===== config.mk =====
export PLATFORM = ihp-sg13g2
export DESIGN_NAME = rf_write_arbiter_flat
export DESIGN_NICKNAME = d
export VERILOG_FILES = /design/src/rtl/rf_write_arbiter_pkg.sv /design/src/rtl/rf_write_arbiter_if.sv /design/src/rtl/rf_write_arbiter_hold_reg.sv /design/src/rtl/rf_write_arbiter.sv /design/src/flat_wrapper.sv
export SDC_FILE = /design/constraint.sdc
export NUM_CORES = 1
export LEC_CHECK = 0
export BUFFER_PORTS_ARGS = -buffer_cell sg13g2_buf_2
export CORE_UTILIZATION = 44
export DETAILED_ROUTE_END_ITERATION = 16
export MAX_ROUTING_LAYER = Metal4
export PLACE_DENSITY = 0.86
export RECOVER_POWER = 25
export SLEW_MARGIN = 10
export SYNTH_ARGS = -nofsm -noshare
export SYNTH_HDL_FRONTEND = slang
export SYNTH_SLANG_ARGS = --single-unit
export TNS_END_PERCENT = 5

===== constraint.sdc =====
create_clock -name clk -period 1.4 [get_ports clk]
set_input_delay 0.21 -clock clk [delete_from_list [all_inputs] [get_ports clk]]
set_output_delay 0.21 -clock clk [all_outputs]
set_load 0.03 [all_outputs]

===== src/rtl/rf_write_arbiter_pkg.sv =====
`default_nettype none
// +--------------------------------------------------------------------+
// | rf_write_arbiter_pkg : shared widths, arbiter state encoding, r0   |
// | Revision 1.0                                                       |
// +--------------------------------------------------------------------+
package rf_write_arbiter_pkg;

  localparam int unsigned RF_ADDR_W = 5;
  localparam int unsigned RF_DATA_W = 32;

  typedef enum logic [1:0] {
    ST_IDLE  = 2'd0,
    ST_PEND  = 2'd1,
    ST_FORCE = 2'd2
  } arb_state_e;

  localparam int unsigned REG_ZERO = 0;

endpackage
`default_nettype wire


===== src/rtl/rf_write_arbiter_if.sv =====
`default_nettype none
// +--------------------------------------------------------------------+
// | rf_write_arbiter_if : write-back, MDU and register-file port bundle|
// | Revision 1.0                                                       |
// +--------------------------------------------------------------------+
interface rf_write_arbiter_if
  import rf_write_arbiter_pkg::*;
#(
  parameter int unsigned ADDR_W = RF_ADDR_W,
  parameter int unsigned DATA_W = RF_DATA_W
) ();

  logic              wb_we;
  logic [ADDR_W-1:0] wb_rd;
  logic [DATA_W-1:0] wb_data;
  logic              mdu_valid;
  logic [ADDR_W-1:0] mdu_rd;
  logic [DATA_W-1:0] mdu_data;
  logic              mdu_ready;
  logic              rf_we;
  logic [ADDR_W-1:0] rf_waddr;
  logic [DATA_W-1:0] rf_wdata;
  logic              stall_req;
  logic              pend_valid;
  logic [ADDR_W-1:0] pend_rd;

  modport slave (
    input  wb_we, wb_rd, wb_data, mdu_valid, mdu_rd, mdu_data,
    output mdu_ready, rf_we, rf_waddr, rf_wdata, stall_req, pend_valid, pend_rd
  );

  modport master (
    output wb_we, wb_rd, wb_data, mdu_valid, mdu_rd, mdu_data,
    input  mdu_ready, rf_we, rf_waddr, rf_wdata, stall_req, pend_valid, pend_rd
  );

endinterface
`default_nettype wire


===== src/rtl/rf_write_arbiter_hold_reg.sv =====
`default_nettype none
// +--------------------------------------------------------------------+
// | rf_hold_reg : one-entry holding register for a parked MDU result   |
// | Revision 1.0                                                       |
// +--------------------------------------------------------------------+
module rf_hold_reg
  import rf_write_arbiter_pkg::*;
#(
  parameter int unsigned ADDR_W = RF_ADDR_W,
  parameter int unsigned DATA_W = RF_DATA_W
) (
  input  wire logic              clk,
  input  wire logic              rst_n,
  input  wire logic              load_i,
  input  wire logic              clear_i,
  input  wire logic [ADDR_W-1:0] rd_i,
  input  wire logic [DATA_W-1:0] data_i,
  output logic                   valid_o,
  output logic      [ADDR_W-1:0] rd_o,
  output logic      [DATA_W-1:0] data_o
);

  logic              valid_q;
  logic [ADDR_W-1:0] rd_q;
  logic [DATA_W-1:0] data_q;

  always_ff @(posedge clk or negedge rst_n) begin
    if (!rst_n) begin
      valid_q <= 1'b0;
      rd_q    <= '0;
      data_q  <= '0;
    end else if (load_i) begin
      valid_q <= 1'b1;
      rd_q    <= rd_i;
      data_q  <= data_i;
    end else if (clear_i) begin
      valid_q <= 1'b0;
    end
  end

  assign valid_o = valid_q;
  assign rd_o    = rd_q;
  assign data_o  = data_q;

endmodule
`default_nettype wire


===== src/rtl/rf_write_arbiter.sv =====
`default_nettype none
// +--------------------------------------------------------------------+
// | rf_write_arbiter : shares the RF write port between write-back and |
// | the MDU, parking losing MDU results and forcing starvation stalls  |
// | Revision 1.0                                                       |
// +--------------------------------------------------------------------+
module rf_write_arbiter
  import rf_write_arbiter_pkg::*;
#(
  parameter int unsigned DATA_W       = RF_DATA_W,
  parameter int unsigned ADDR_W       = RF_ADDR_W,
  parameter int unsigned STARVE_LIMIT = 4
) (
  input  wire logic          clk,
  input  wire logic          rst_n,
  rf_write_arbiter_if.slave  bus
);

  localparam int unsigned          CNT_W   = $clog2(STARVE_LIMIT) + 1;
  localparam logic [CNT_W-1:0]     AGE_MAX = CNT_W'(STARVE_LIMIT - 1);
  localparam logic [ADDR_W-1:0]    R0      = ADDR_W'(REG_ZERO);

  arb_state_e        state_q, state_d;
  logic [CNT_W-1:0]  age_q, age_d;
  logic              stall_q, stall_d;

  logic              w_port_busy;
  logic              w_accept;
  logic              w_mdu_nz;
  logic              w_hold_load;
  logic              w_hold_clear;
  logic              w_pend_valid;
  logic [ADDR_W-1:0] w_pend_rd;
  logic [DATA_W-1:0] w_pend_data;
  logic              w_we;
  logic [ADDR_W-1:0] w_waddr;
  logic [DATA_W-1:0] w_wdata;

  assign w_port_busy = bus.wb_we && (bus.wb_rd != R0);
  assign w_accept    = bus.mdu_valid && !w_pend_valid;
  assign w_mdu_nz    = (bus.mdu_rd != R0);

  rf_hold_reg #(
    .ADDR_W (ADDR_W),
    .DATA_W (DATA_W)
  ) u_hold (
    .clk     (clk),
    .rst_n   (rst_n),
    .load_i  (w_hold_load),
    .clear_i (w_hold_clear),
    .rd_i    (bus.mdu_rd),
    .data_i  (bus.mdu_data),
    .valid_o (w_pend_valid),
    .rd_o    (w_pend_rd),
    .data_o  (w_pend_data)
  );

  always_ff @(posedge clk or negedge rst_n) begin
    if (!rst_n) begin
      state_q <= ST_IDLE;
      age_q   <= '0;
      stall_q <= 1'b0;
    end else begin
      state_q <= state_d;
      age_q   <= age_d;
      stall_q <= stall_d;
    end
  end

  always_comb begin
    state_d      = state_q;
    age_d        = age_q;
    w_hold_load  = 1'b0;
    w_hold_clear = 1'b0;
    unique case (state_q)
      ST_IDLE: begin
        // Only a nonzero, non-superseded result that loses the port is parked.
        if (w_accept && w_mdu_nz && w_port_busy && (bus.mdu_rd != bus.wb_rd)) begin
          w_hold_load = 1'b1;
          age_d       = '0;
          state_d     = (STARVE_LIMIT == 1) ? ST_FORCE : ST_PEND;
        end
      end
      ST_PEND: begin
        if (!w_port_busy || (bus.wb_rd == w_pend_rd)) begin
          w_hold_clear = 1'b1;
          age_d        = '0;
          state_d      = ST_IDLE;
        end else begin
          age_d = age_q + CNT_W'(1);
          if (age_d == AGE_MAX) begin
            state_d = ST_FORCE;
          end
        end
      end
      ST_FORCE: begin
        w_hold_clear = 1'b1;
        age_d        = '0;
        state_d      = ST_IDLE;
      end
      default: begin
        w_hold_clear = 1'b1;
        age_d        = '0;
        state_d      = ST_IDLE;
      end
    endcase
    stall_d = (state_d == ST_FORCE);
  end

  always_comb begin
    w_we    = 1'b0;
    w_waddr = '0;
    w_wdata = '0;
    // The held write-back inputs are stale during FORCE, so the parked entry wins.
    if (state_q == ST_FORCE) begin
      w_we    = 1'b1;
      w_waddr = w_pend_rd;
      w_wdata = w_pend_data;
    end else if (w_port_busy) begin
      w_we    = 1'b1;
      w_waddr = bus.wb_rd;
      w_wdata = bus.wb_data;
    end else if (state_q == ST_PEND) begin
      w_we    = 1'b1;
      w_waddr = w_pend_rd;
      w_wdata = w_pend_data;
    end else if (w_accept && w_mdu_nz) begin
      w_we    = 1'b1;
      w_waddr = bus.mdu_rd;
      w_wdata = bus.mdu_data;
    end
  end

  assign bus.rf_we      = w_we && rst_n;
  assign bus.rf_waddr   = w_waddr;
  assign bus.rf_wdata   = w_wdata;
  assign bus.mdu_ready  = !w_pend_valid;
  assign bus.stall_req  = stall_q;
  assign bus.pend_valid = w_pend_valid;
  assign bus.pend_rd    = w_pend_rd;

endmodule
`default_nettype wire


===== src/flat_wrapper.sv =====
// flat-port wrapper written by rule: the top's interface ports become plain ports
module rf_write_arbiter_flat import rf_write_arbiter_pkg::*;
#(
  parameter int unsigned DATA_W       = RF_DATA_W,
  parameter int unsigned ADDR_W       = RF_ADDR_W,
  parameter int unsigned STARVE_LIMIT = 4
)
  (clk, rst_n, bus_wb_we, bus_wb_rd, bus_wb_data, bus_mdu_valid, bus_mdu_rd, bus_mdu_data, bus_mdu_ready, bus_rf_we, bus_rf_waddr, bus_rf_wdata, bus_stall_req, bus_pend_valid, bus_pend_rd);
  rf_write_arbiter_if #(.ADDR_W(ADDR_W), .DATA_W(DATA_W)) bus_i ();
  input  wire logic clk;
  input  wire logic rst_n;
  input wire logic [$bits(bus_i.wb_we)-1:0] bus_wb_we;
  input wire logic [$bits(bus_i.wb_rd)-1:0] bus_wb_rd;
  input wire logic [$bits(bus_i.wb_data)-1:0] bus_wb_data;
  input wire logic [$bits(bus_i.mdu_valid)-1:0] bus_mdu_valid;
  input wire logic [$bits(bus_i.mdu_rd)-1:0] bus_mdu_rd;
  input wire logic [$bits(bus_i.mdu_data)-1:0] bus_mdu_data;
  output wire logic [$bits(bus_i.mdu_ready)-1:0] bus_mdu_ready;
  output wire logic [$bits(bus_i.rf_we)-1:0] bus_rf_we;
  output wire logic [$bits(bus_i.rf_waddr)-1:0] bus_rf_waddr;
  output wire logic [$bits(bus_i.rf_wdata)-1:0] bus_rf_wdata;
  output wire logic [$bits(bus_i.stall_req)-1:0] bus_stall_req;
  output wire logic [$bits(bus_i.pend_valid)-1:0] bus_pend_valid;
  output wire logic [$bits(bus_i.pend_rd)-1:0] bus_pend_rd;
  assign bus_i.wb_we = bus_wb_we;
  assign bus_i.wb_rd = bus_wb_rd;
  assign bus_i.wb_data = bus_wb_data;
  assign bus_i.mdu_valid = bus_mdu_valid;
  assign bus_i.mdu_rd = bus_mdu_rd;
  assign bus_i.mdu_data = bus_mdu_data;
  assign bus_mdu_ready = bus_i.mdu_ready;
  assign bus_rf_we = bus_i.rf_we;
  assign bus_rf_waddr = bus_i.rf_waddr;
  assign bus_rf_wdata = bus_i.rf_wdata;
  assign bus_stall_req = bus_i.stall_req;
  assign bus_pend_valid = bus_i.pend_valid;
  assign bus_pend_rd = bus_i.pend_rd;
  rf_write_arbiter #(.DATA_W(DATA_W), .ADDR_W(ADDR_W), .STARVE_LIMIT(STARVE_LIMIT)) u_core (.clk(clk), .rst_n(rst_n), .bus(bus_i));
endmodule

==> results.md, run 1 <==
* First-pass GRT wire length at 18400 um
* CTS H-tree depth at 3
* TritonCTS Buffers at 9
* Sequential share of the synthesized area at 0.472
* Gr ovfl total at 0
* Area share of the largest cell type after synthesis at 0.472
* Root Driver: buf_4
* Final hold vios at 0
* Gr usage total at 0.125
* Via count at 2582
* Mapped Area at 4460 sq um
* CTS tree: done
* P per Cell Area at 775 nW/um^2
* WP data required at 1.19 ns
* Final setup margin at -0.180 ns
* Register bit count reported by yosys at 43
* Post-synth top cells: nand2_1 (78), dfrbpq_1 (43), a22oi_1 (38)
* Final setup TNS at -5.65 ns
* Area leader, netlist: dfrbpq_1
* Core area at 9860 sq um
* PortBufs at 123
* Vias in the first global route at 2645
* Fraction of layout cells with a size suffix above 1 at 0.450
* Post-synth cell types at 26
* Top_reg_cell synth: dfrbpq_1
* TritonRoute pass-1 iters at 4
* Post-Synthesis Net Count at 338
* CTS Sinks at 43
* Die Y at 136 um
* CP Max Fanout at 8
* DR iter-0 viols at 259
* # Taps at 0
* Final Cycle Share at 1.13
* FMAX at 633 MHz
* Crit Path Class: in -> out
* Setup violations, final at 37
* Routed Antenna Nets at 0
* Gate Count Post-Synth at 260
* Starting Density at 0.453
* Clock latency at the later pin of the worst-skew pair at 0.22 ns
* Maxcap violations at 0
* Startpoint types: input pin
* Largest net degree at the start of global routing at 9
* Via density at 5.89
* Mapped Avg Cell Area at 17.2 sq um
* Initial antenna violation count at 0
* HPWL Detailed at 9730 um
* Final core occ at 0.711
* Fin Clk Skew at 0.0101 ns
* Critical path data arrival time at 1.37 ns
* Final WL at 12500 um
* Hold Path Class: in -> reg
* Final Net Count at 513
* Clock transition at path regs at 0.05 ns
* Max-fanout violation count at 0
* Final min period at 1.58 ns
* DRC at 0
* Die width at 136 um
* Yosys warns at 1
* Max-Slew Margin vs Limit at 0.910
* Total power at 5.44 mW
* Setup crit end kind: primary output
* Status: complete, but fails checks
* Ant diodes at 0
* Failing checks: setup timing
* Row cnt at 26
* Slew at the pin closest to its max-slew limit at 0.227 ns
* Leakage at 258 nW
* Final Wtd Congestion at 0.630
* Unrepaired setup endpoints after global routing: yes
* Peak supply drop at 9.94 mV
* Ranking of synthesized cells by area: dfrbpq_1 (47%), mux2_1 (15%), nand2_1 (13%)
* Count leader, synth: nand2_1
* Drt wl/cell at 28.4 um
* IO Pins at 124
* Synth-to-layout area growth at 57.1%
* Max Slew Vio Count at 0
* Die area at 18400 sq um
* Cts hold-fix bufs at 0
* Clock Path Buffers at 2
-- cells by family (layout without fill, tap and decap cells) --
kind of cell              after synthesis  in the layout  share of synthesized area
xor gates and xnor gates               10             10                     0.0325
AOI/OAI and AO/OA                      48             48                      0.114
muxes                                  37             37                      0.150
and+or+nand+nor                       102            102                      0.181
buffers and inverters                  20            198                     0.0492
DFF                                    43             43                      0.472
-- metrics by stage --
step                hold slack [ns]  cell area [sq um]  setup WS (ns)  instances
floorplan                     0.300               4570        -0.0198        260
global placement              0.310               6200         -0.107        420
detailed placement            0.312               6200         -0.168        420
CTS                           0.173               6930         -0.136        435
global route                  0.161               7010         -0.260        438
finish                        0.184               7010         -0.180        438
-- final timing paths --
kind / start / slack [ns] / endpoint / depth (start not counted)
min in group asynchronous: rst_n / 0.34 / u_core.u_hold.rd_o[1] / 1
hold / removal: bus_mdu_data[25] / 0.18 / u_core.u_hold.data_o[25] / 2
hold reg to reg: u_core.u_hold.data_o[28] / 0.32 / u_core.u_hold.data_o[28] / 1
setup / recovery: bus_wb_rd[0] / -0.18 / bus_rf_wdata[9] / 10
max in group asynchronous: rst_n / 0.60 / u_core.u_hold.data_o[17] / 3
setup reg to reg: u_core.u_hold.valid_o / 0.13 / u_core.u_hold.data_o[17] / 8
-- layout by cell type (no fill, tap or decap), drive strengths merged --
| cell type | count |
|---|---|
| buf | 189 |
| inv | 9 |
| nor3 | 4 |
| or4 | 2 |
| nand3b | 1 |
| nor2b | 5 |
| mux2 | 37 |
| xor2 | 5 |
| nor2 | 2 |
| nand2b | 3 |
| or2 | 2 |
| xnor2 | 5 |
| dfrbpq | 43 |
| and2 | 1 |
| or3 | 1 |
| a21o | 2 |
| nand3 | 3 |
| a22oi | 38 |
| nand2 | 78 |
| o21ai | 5 |
| a21oi | 3 |
-- per-layer routing --
layer   vias up  GRT usage  wire, um
Metal5        -          -         0
Metal2     1198      0.252      7300
Metal3       82      0.122      4730
Metal1     1302          -         -
Metal4        0          0       435
-- timing repair --
item	in CTS	in global routing
setup endpoints to repair	37	37
pin swaps	23	10
hold endpoints to repair	0	0
setup buffers	1	3
gates resized for setup	72	8
-- critical path, cell delays in order --
cell and delay, ns:
buf_16 0.06, or4_1 0.20, o21ai_1 0.18, nand3_1 0.16
nor2_2 0.13, buf_8 0.12, buf_8 0.08, a22oi_1 0.09
nand2_2 0.05, buf_8 0.08
-- final cells by class --
type | instances | area [sq um]
clock inverter | 5 | 27.2
inverter | 4 | 21.8
timing repair buffer | 180 | 2460
sequential | 43 | 2110
multi-input combinational | 197 | 2260
clock buffer | 9 | 131
fill | 432 | 2850
-- report_power, final --
group          internal [mW]  total [mW]  switching (mW)
Clock                  0.247       0.524           0.277
Combinational           1.24        2.23           0.988
Sequential              2.45        2.69           0.237
-- sequential cells by signal (all words and copies together) (netlist names) --
register / flops
u_core.u_hold.data_o: 32
u_core.age_q: 3
u_core.bus.stall_req: 1
u_core.u_hold.rd_o: 5
u_core.u_hold.valid_o: 1
u_core.state_q: 1
Power figures use the tool's default switching activity.
==> run 2, diff against run 1 <==
--- a/config.mk
+++ b/config.mk
@@ -6,10 +6,10 @@
 export NUM_CORES = 1
 export LEC_CHECK = 0
 export BUFFER_PORTS_ARGS = -buffer_cell sg13g2_buf_2
-export CORE_UTILIZATION = 44
+export CORE_UTILIZATION = 53
 export DETAILED_ROUTE_END_ITERATION = 16
 export MAX_ROUTING_LAYER = Metal4
-export PLACE_DENSITY = 0.86
+export PLACE_DENSITY = 0.95
 export RECOVER_POWER = 25
 export SLEW_MARGIN = 10
 export SYNTH_ARGS = -nofsm -noshare
==> constraint.sdc (replaced) <==
create_clock -name clk -period 1.95 [get_ports clk]
set_input_delay 0.2925 -clock clk [delete_from_list [all_inputs] [get_ports clk]]
set_output_delay 0.2925 -clock clk [all_outputs]
set_load 0.03 [all_outputs]
==> results.md, run 2 (synthesis results as in run 1) <==
* Startpoint types: input pin
* HPWL Detailed at 8990 um
* Wl on Metal2 at 5630 um
* TritonCTS Buffers at 9
* Clock Path Buffers at 2
* P per Cell Area at 590 nW/um^2
* Setup crit end kind: primary output
* Hold Path Class: in -> reg
* Cts hold-fix bufs at 0
* Row cnt at 23
* Final Wtd Congestion at 0.732
* WP buf/inv at 5
* Final min period at 1.83 ns
* Die width at 127 um
* Fraction of layout cells with a size suffix above 1 at 0.329
* Final core occ at 0.733
* FF-to-FF End: u_core.u_hold.data_o[4]
* Slew at the pin closest to its max-slew limit at 0.298 ns
* Max Slew Vio Count at 0
* CP Max Fanout at 7
* CTS Sinks at 43
* CP top delay family: buffers and inverters
* Drt wl/cell at 25.3 um
* Fin Clk Skew at 0.00360 ns
* DR iter-0 viols at 139
* PortBufs at 123
* Via density at 5.71
* Worst path cell trace: buf_2, or4_1, o21ai_1, inv_1, o21ai_1, buf_1, buf_1, a22oi_1, nand2_1, buf_2
* Status: complete, no violations
* Final WL at 10500 um
* Reg-to-Reg Start: u_core.u_hold.valid_o
* Reg-to-reg setup timing slack at 0.61 ns
* Maxcap violations at 0
* Hold path startpoint: bus_mdu_data[21]
* CP max-delay cell: or4_1
* Metal3 wire len at 4540 um
* Clock latency at the later pin of the worst-skew pair at 0.23 ns
* Largest net degree at the start of global routing at 9
* Vias in the first global route at 2490
* Final Cycle Share at 0.938
* Gr ovfl total at 0
* TritonRoute pass-1 iters at 4
* WP data required at 1.66 ns
* Ant diodes at 0
* WP depth at 10
* Most common cell after layout, fill and taps aside: buf_2
* Final setup TNS at 0 ns
* Starting Density at 0.563
* Setup violations, final at 0
* Unrepaired setup endpoints after global routing: no
* Synth-to-layout area growth at 30.3%
* Fill count at 388
* Clock transition at path regs at 0.05 ns
* Die Y at 127 um
* Reg2reg path depth at 6
* Core area at 7930 sq um
* Most frequent cells in the layout: buf_2 (124), nand2_1 (78), dfrbpq_1 (43)
* Initial antenna violation count at 0
* DRC at 0
* Max-fanout violation count at 0
* Die area at 16100 sq um
* Max layer used: Metal4
* DR WL Metal4 at 353 um
* Max reg flops at 32
* Final hold vios at 0
* Crit Path Class: in -> out
* Gr usage total at 0.127
* Max-Slew Margin vs Limit at 0.881
* IO Pins at 124
* Routed Antenna Nets at 0
* CTS H-tree depth at 3
* Critical path data arrival time at 1.54 ns
* Leakage at 167 nW
* # Taps at 0
* FMAX at 546 MHz
* Via count at 2377
* Hold path depth at 2
* CP max stage delay at 0.21 ns
* Final Net Count at 491
* Peak supply drop at 8.39 mV
* CTS tree: done
* Root Driver: buf_4
* First-pass GRT wire length at 16200 um
* WHS Endpoint: u_core.u_hold.data_o[21]
==> run 2: how the worst max path moves through the flow <==
stage,slack [ns],end,start
after floorplan,0.34,bus_rf_wdata[10],bus_wb_rd[3]
after global placement,0.15,bus_rf_wdata[14],bus_wb_rd[3]
after detailed placement,0.09,bus_rf_wdata[13],bus_wb_rd[3]
after CTS,0.09,bus_rf_wdata[13],bus_wb_rd[3]
after global routing,0.002,bus_rf_wdata[13],bus_wb_rd[3]
final,0.12,bus_rf_waddr[4],bus_wb_rd[3]
==> run 2: area by class of cell <==
type                    instances  area, sq um  area share
multi-input cells             197         2140       0.368
flip-flops and latches         43         2110       0.362
repair buffers                158         1390       0.239
clock buffers                   9          131      0.0225
clock inverters                 5         27.2     0.00468
inverters                       4         21.8     0.00374
==> run 2: what timing repair did <==
action | CTS | global route
endpoints found under the setup margin | 0 | 10
setup buffers | 0 | 0
gates resized for setup | 0 | 3
==> run 2: through the flow <==
| step | hold slack (ns) | setup slack, ns | cell area, sq um | cells | total power [mW] |
|---|---|---|---|---|---|
| 3_5_place_dp | 0.311 | 0.0898 | 5650 | 402 | 3.08 |
| 6_report | 0.261 | 0.120 | 5820 | 416 | 3.43 |
| 5_1_grt | 0.237 | 0.00221 | 5820 | 416 | 3.60 |
| 3_3_place_gp | 0.310 | 0.151 | 5650 | 402 | 3.03 |
| 2_1_floorplan | 0.300 | 0.341 | 4460 | 260 | 2.68 |
| 4_1_cts | 0.252 | 0.0883 | 5810 | 416 | 3.45 |
==> run 2: metal layers <==
layer	vias to the layer above	track usage
Metal3	64	0.132
Metal4	0	0.00119
Metal1	1253	-
Metal5	-	-
Metal2	1060	0.247
==> run 2: report_power, final <==
group,switching (mW),total [mW],internal [mW]
clock network,0.191,0.368,0.177
registers,0.169,1.93,1.76
logic,0.600,1.14,0.536
total,0.960,3.43,2.47
==> run 3, diff against run 2 <==
--- a/config.mk
+++ b/config.mk
@@ -5,11 +5,12 @@
 export SDC_FILE = /design/constraint.sdc
 export NUM_CORES = 1
 export LEC_CHECK = 0
+export ABC_AREA = 1
 export BUFFER_PORTS_ARGS = -buffer_cell sg13g2_buf_2
-export CORE_UTILIZATION = 53
+export CORE_UTILIZATION = 55
 export DETAILED_ROUTE_END_ITERATION = 16
 export MAX_ROUTING_LAYER = Metal4
-export PLACE_DENSITY = 0.95
+export PLACE_DENSITY = 0.94
 export RECOVER_POWER = 25
 export SLEW_MARGIN = 10
 export SYNTH_ARGS = -nofsm -noshare
==> results.md, run 3 <==
* Die Y at 136 um
* Reg2reg path depth at 9
* Metal3 wire len at 5650 um
* Sequential cell area at 2110 sq um
* Root Driver: buf_4
* Gr usage total at 0.140
* Mapped Area at 5620 sq um
* Critical path data arrival time at 1.48 ns
* CTS H-tree depth at 3
* Reg-to-reg setup timing slack at 0.74 ns
* Sw Share at 0.323
* Count leader, synth: nand2_1
* Ranking of synthesized cells by area: dfrbpq_1 (37%), nand2_1 (30%), o21ai_1 (7.4%)
* Final Instance Count excl. Fillers at 631
* First-pass GRT wire length at 21400 um
* Placed cell count at 617
* Startpoint types: register
* TritonCTS Buffers at 9
* Fin Clk Skew at 0.00834 ns
* Final non-filler cell area at 6860 sq um
* Maxcap violations at 0
* Crit Path Class: reg -> out
* Vias in the first global route at 3474
* Most frequent cells in the layout: nand2_1 (232), buf_2 (126), inv_1 (55)
* Net Switching at 1.13 mW
* Hold Path Class: in -> reg
* Unrepaired setup endpoints after global routing: no
* Wl on Metal2 at 7360 um
* Register share of total power at 0.547
* Post-Synthesis Net Count at 553
* Core area at 9910 sq um
* Yosys warns at 1
* Clock Path Buffers at 2
* IO Pins at 124
* Final WL at 13600 um
* P per Cell Area at 511 nW/um^2
* Most common cell after layout, fill and taps aside: nand2_1
* Initial antenna violation count at 0
* Gate Count Post-Synth at 475
* DRC at 0
* Slew at the pin closest to its max-slew limit at 0.253 ns
* FMAX at 566 MHz
* Setup crit end kind: primary output
* Die area at 18500 sq um
* Via density at 5.53
* Clock latency at the later pin of the worst-skew pair at 0.23 ns
* Final Cycle Share at 0.907
* # Taps at 0
* DR WL Metal4 at 562 um
* Ant diodes at 0
* Routed Antenna Nets at 0
* Mapped Avg Cell Area at 11.8 sq um
* Drt wl/cell at 21.5 um
* WP data required at 1.66 ns
* Area share of the largest cell type after synthesis at 0.375
* Clock power share at 0.110
* Final hold vios at 0
* Max layer used: Metal4
* Area of the multi-input gates at 2810 sq um
* Die width at 136 um
* Synth-to-layout area growth at 22.1%
* FF-to-FF End: u_core.u_hold.data_o[2]
* Reg-to-Reg Start: u_core.u_hold.valid_o
* Placed inst area at 6710 sq um
* TritonRoute pass-1 iters at 5
* Via count at 3492
* PortBufs at 123
* Top_reg_cell synth: dfrbpq_1
* CP Max Fanout at 8
* Sequential share of the synthesized area at 0.375
* Row cnt at 26
* Leakage at 230 nW
* HPWL Detailed at 11200 um
* Area leader, netlist: dfrbpq_1
* Comb pwr share at 0.344
* Max-Slew Margin vs Limit at 0.899
* Final Net Count at 706
* Final setup TNS at 0 ns
* Max Slew Vio Count at 0
* Post-CTS Setup Bufs at 0
* CTS tree: done
* Post-synth cell types at 21
* DR iter-0 viols at 251
* Max-fanout violation count at 0
* Max reg flops at 32
* Cts hold-fix bufs at 0
* Starting Density at 0.567
* Largest net degree at the start of global routing at 9
* Post-synth top cells: nand2_1 (232), inv_1 (50), o21ai_1 (46)
* Status: complete, no violations
* CTS Sinks at 43
* Fraction of layout cells with a size suffix above 1 at 0.231
* PostCTS Resize Cnt at 0
* Gr ovfl total at 0
* Fill count at 517
* Critical Path Source: u_core.bus.stall_req
* Final min period at 1.77 ns
* Setup violations, final at 0
* Final Wtd Congestion at 0.657
* Peak supply drop at 17.0 mV
* Internal power at 2.38 mW
* Clock transition at path regs at 0.05 ns
* Critical Path Sink: bus_rf_wdata[16]
* Register bit count reported by yosys at 43
[run 3: cell types whose count changed in the layout (fill, tap and decap cells not counted), sizes merged, moves of 6 or more]
cell and change:
nor2 +10, nand4 +6, buf +11, nand2 +156, nand3 +35, a22oi -38, o21ai +41, inv +50
mux2 -37
[run 3: area by class of cell]
cell class / count / share of cell area
clock inverters: 5 / 0.00397
inverters: 54 / 0.0444
repair buffers: 169 / 0.217
clock buffers: 9 / 0.0190
flip-flops and latches: 43 / 0.307
multi-input cells: 351 / 0.409
[run 3: layer usage]
metal / up-vias / track usage
Metal1: 1800 / -
Metal2: 1558 / 0.272
Metal3: 134 / 0.146
Metal4: 0 / 0.000764
Metal5: - / -
[run 3: cell families after synthesis]
| logic type | synth area share |
|---|---|
| buffers and inverters | 0.126 |
| AOI/OAI and AO/OA | 0.0742 |
| and+or+nand+nor | 0.407 |
| xor gates and xnor gates | 0.0181 |
| DFF | 0.375 |
[run 3: power by group through the flow]
stage | sequential (mW) | combinational, mW | clock, mW
2_1_floorplan | 1.94 | 0.787 | 0
3_3_place_gp | 1.91 | 1.15 | 0
3_5_place_dp | 1.93 | 1.19 | 0
4_1_cts | 1.92 | 1.20 | 0.395
5_1_grt | 1.95 | 1.33 | 0.431
6_report | 1.92 | 1.21 | 0.384
[run 3: worst max-delay path, cell delays in order, from the launching register on]
cell,delay [ns]
dfrbpq_1,0.20
inv_1,0.05
nor2_1,0.04
inv_1,0.12
buf_1,0.17
buf_1,0.20
buf_1,0.21
nand2_1,0.10
nand2_1,0.05
buf_2,0.11
[run 3: worst min-delay path by stage]
stage | start | endpoint | slack [ns] | cells past startpoint
finish | bus_mdu_data[30] | u_core.u_hold.data_o[30] | 0.25 | 3
global route | bus_mdu_data[30] | u_core.u_hold.data_o[30] | 0.22 | 3
CTS | bus_mdu_data[30] | u_core.u_hold.data_o[30] | 0.23 | 3
detailed placement | u_core.u_hold.data_o[15] | u_core.u_hold.data_o[15] | 0.28 | 2
global placement | u_core.u_hold.data_o[27] | u_core.u_hold.data_o[27] | 0.28 | 2
floorplan | u_core.u_hold.data_o[18] | u_core.u_hold.data_o[18] | 0.27 | 2
[run 3: metrics by stage]
| stage | hold WS (ns) | power (mW) | worst slack [ns] | util |
|---|---|---|---|---|
| after floorplan | 0.267 | 2.73 | 0.584 | - |
| final | 0.247 | 3.51 | 0.182 | 0.693 |
| after CTS | 0.231 | 3.52 | 0.193 | 0.693 |
| after global routing | 0.224 | 3.71 | 0.0411 | 0.693 |
| after detailed placement | 0.283 | 3.13 | 0.218 | 0.677 |
| after global placement | 0.278 | 3.06 | 0.303 | 0.677 |
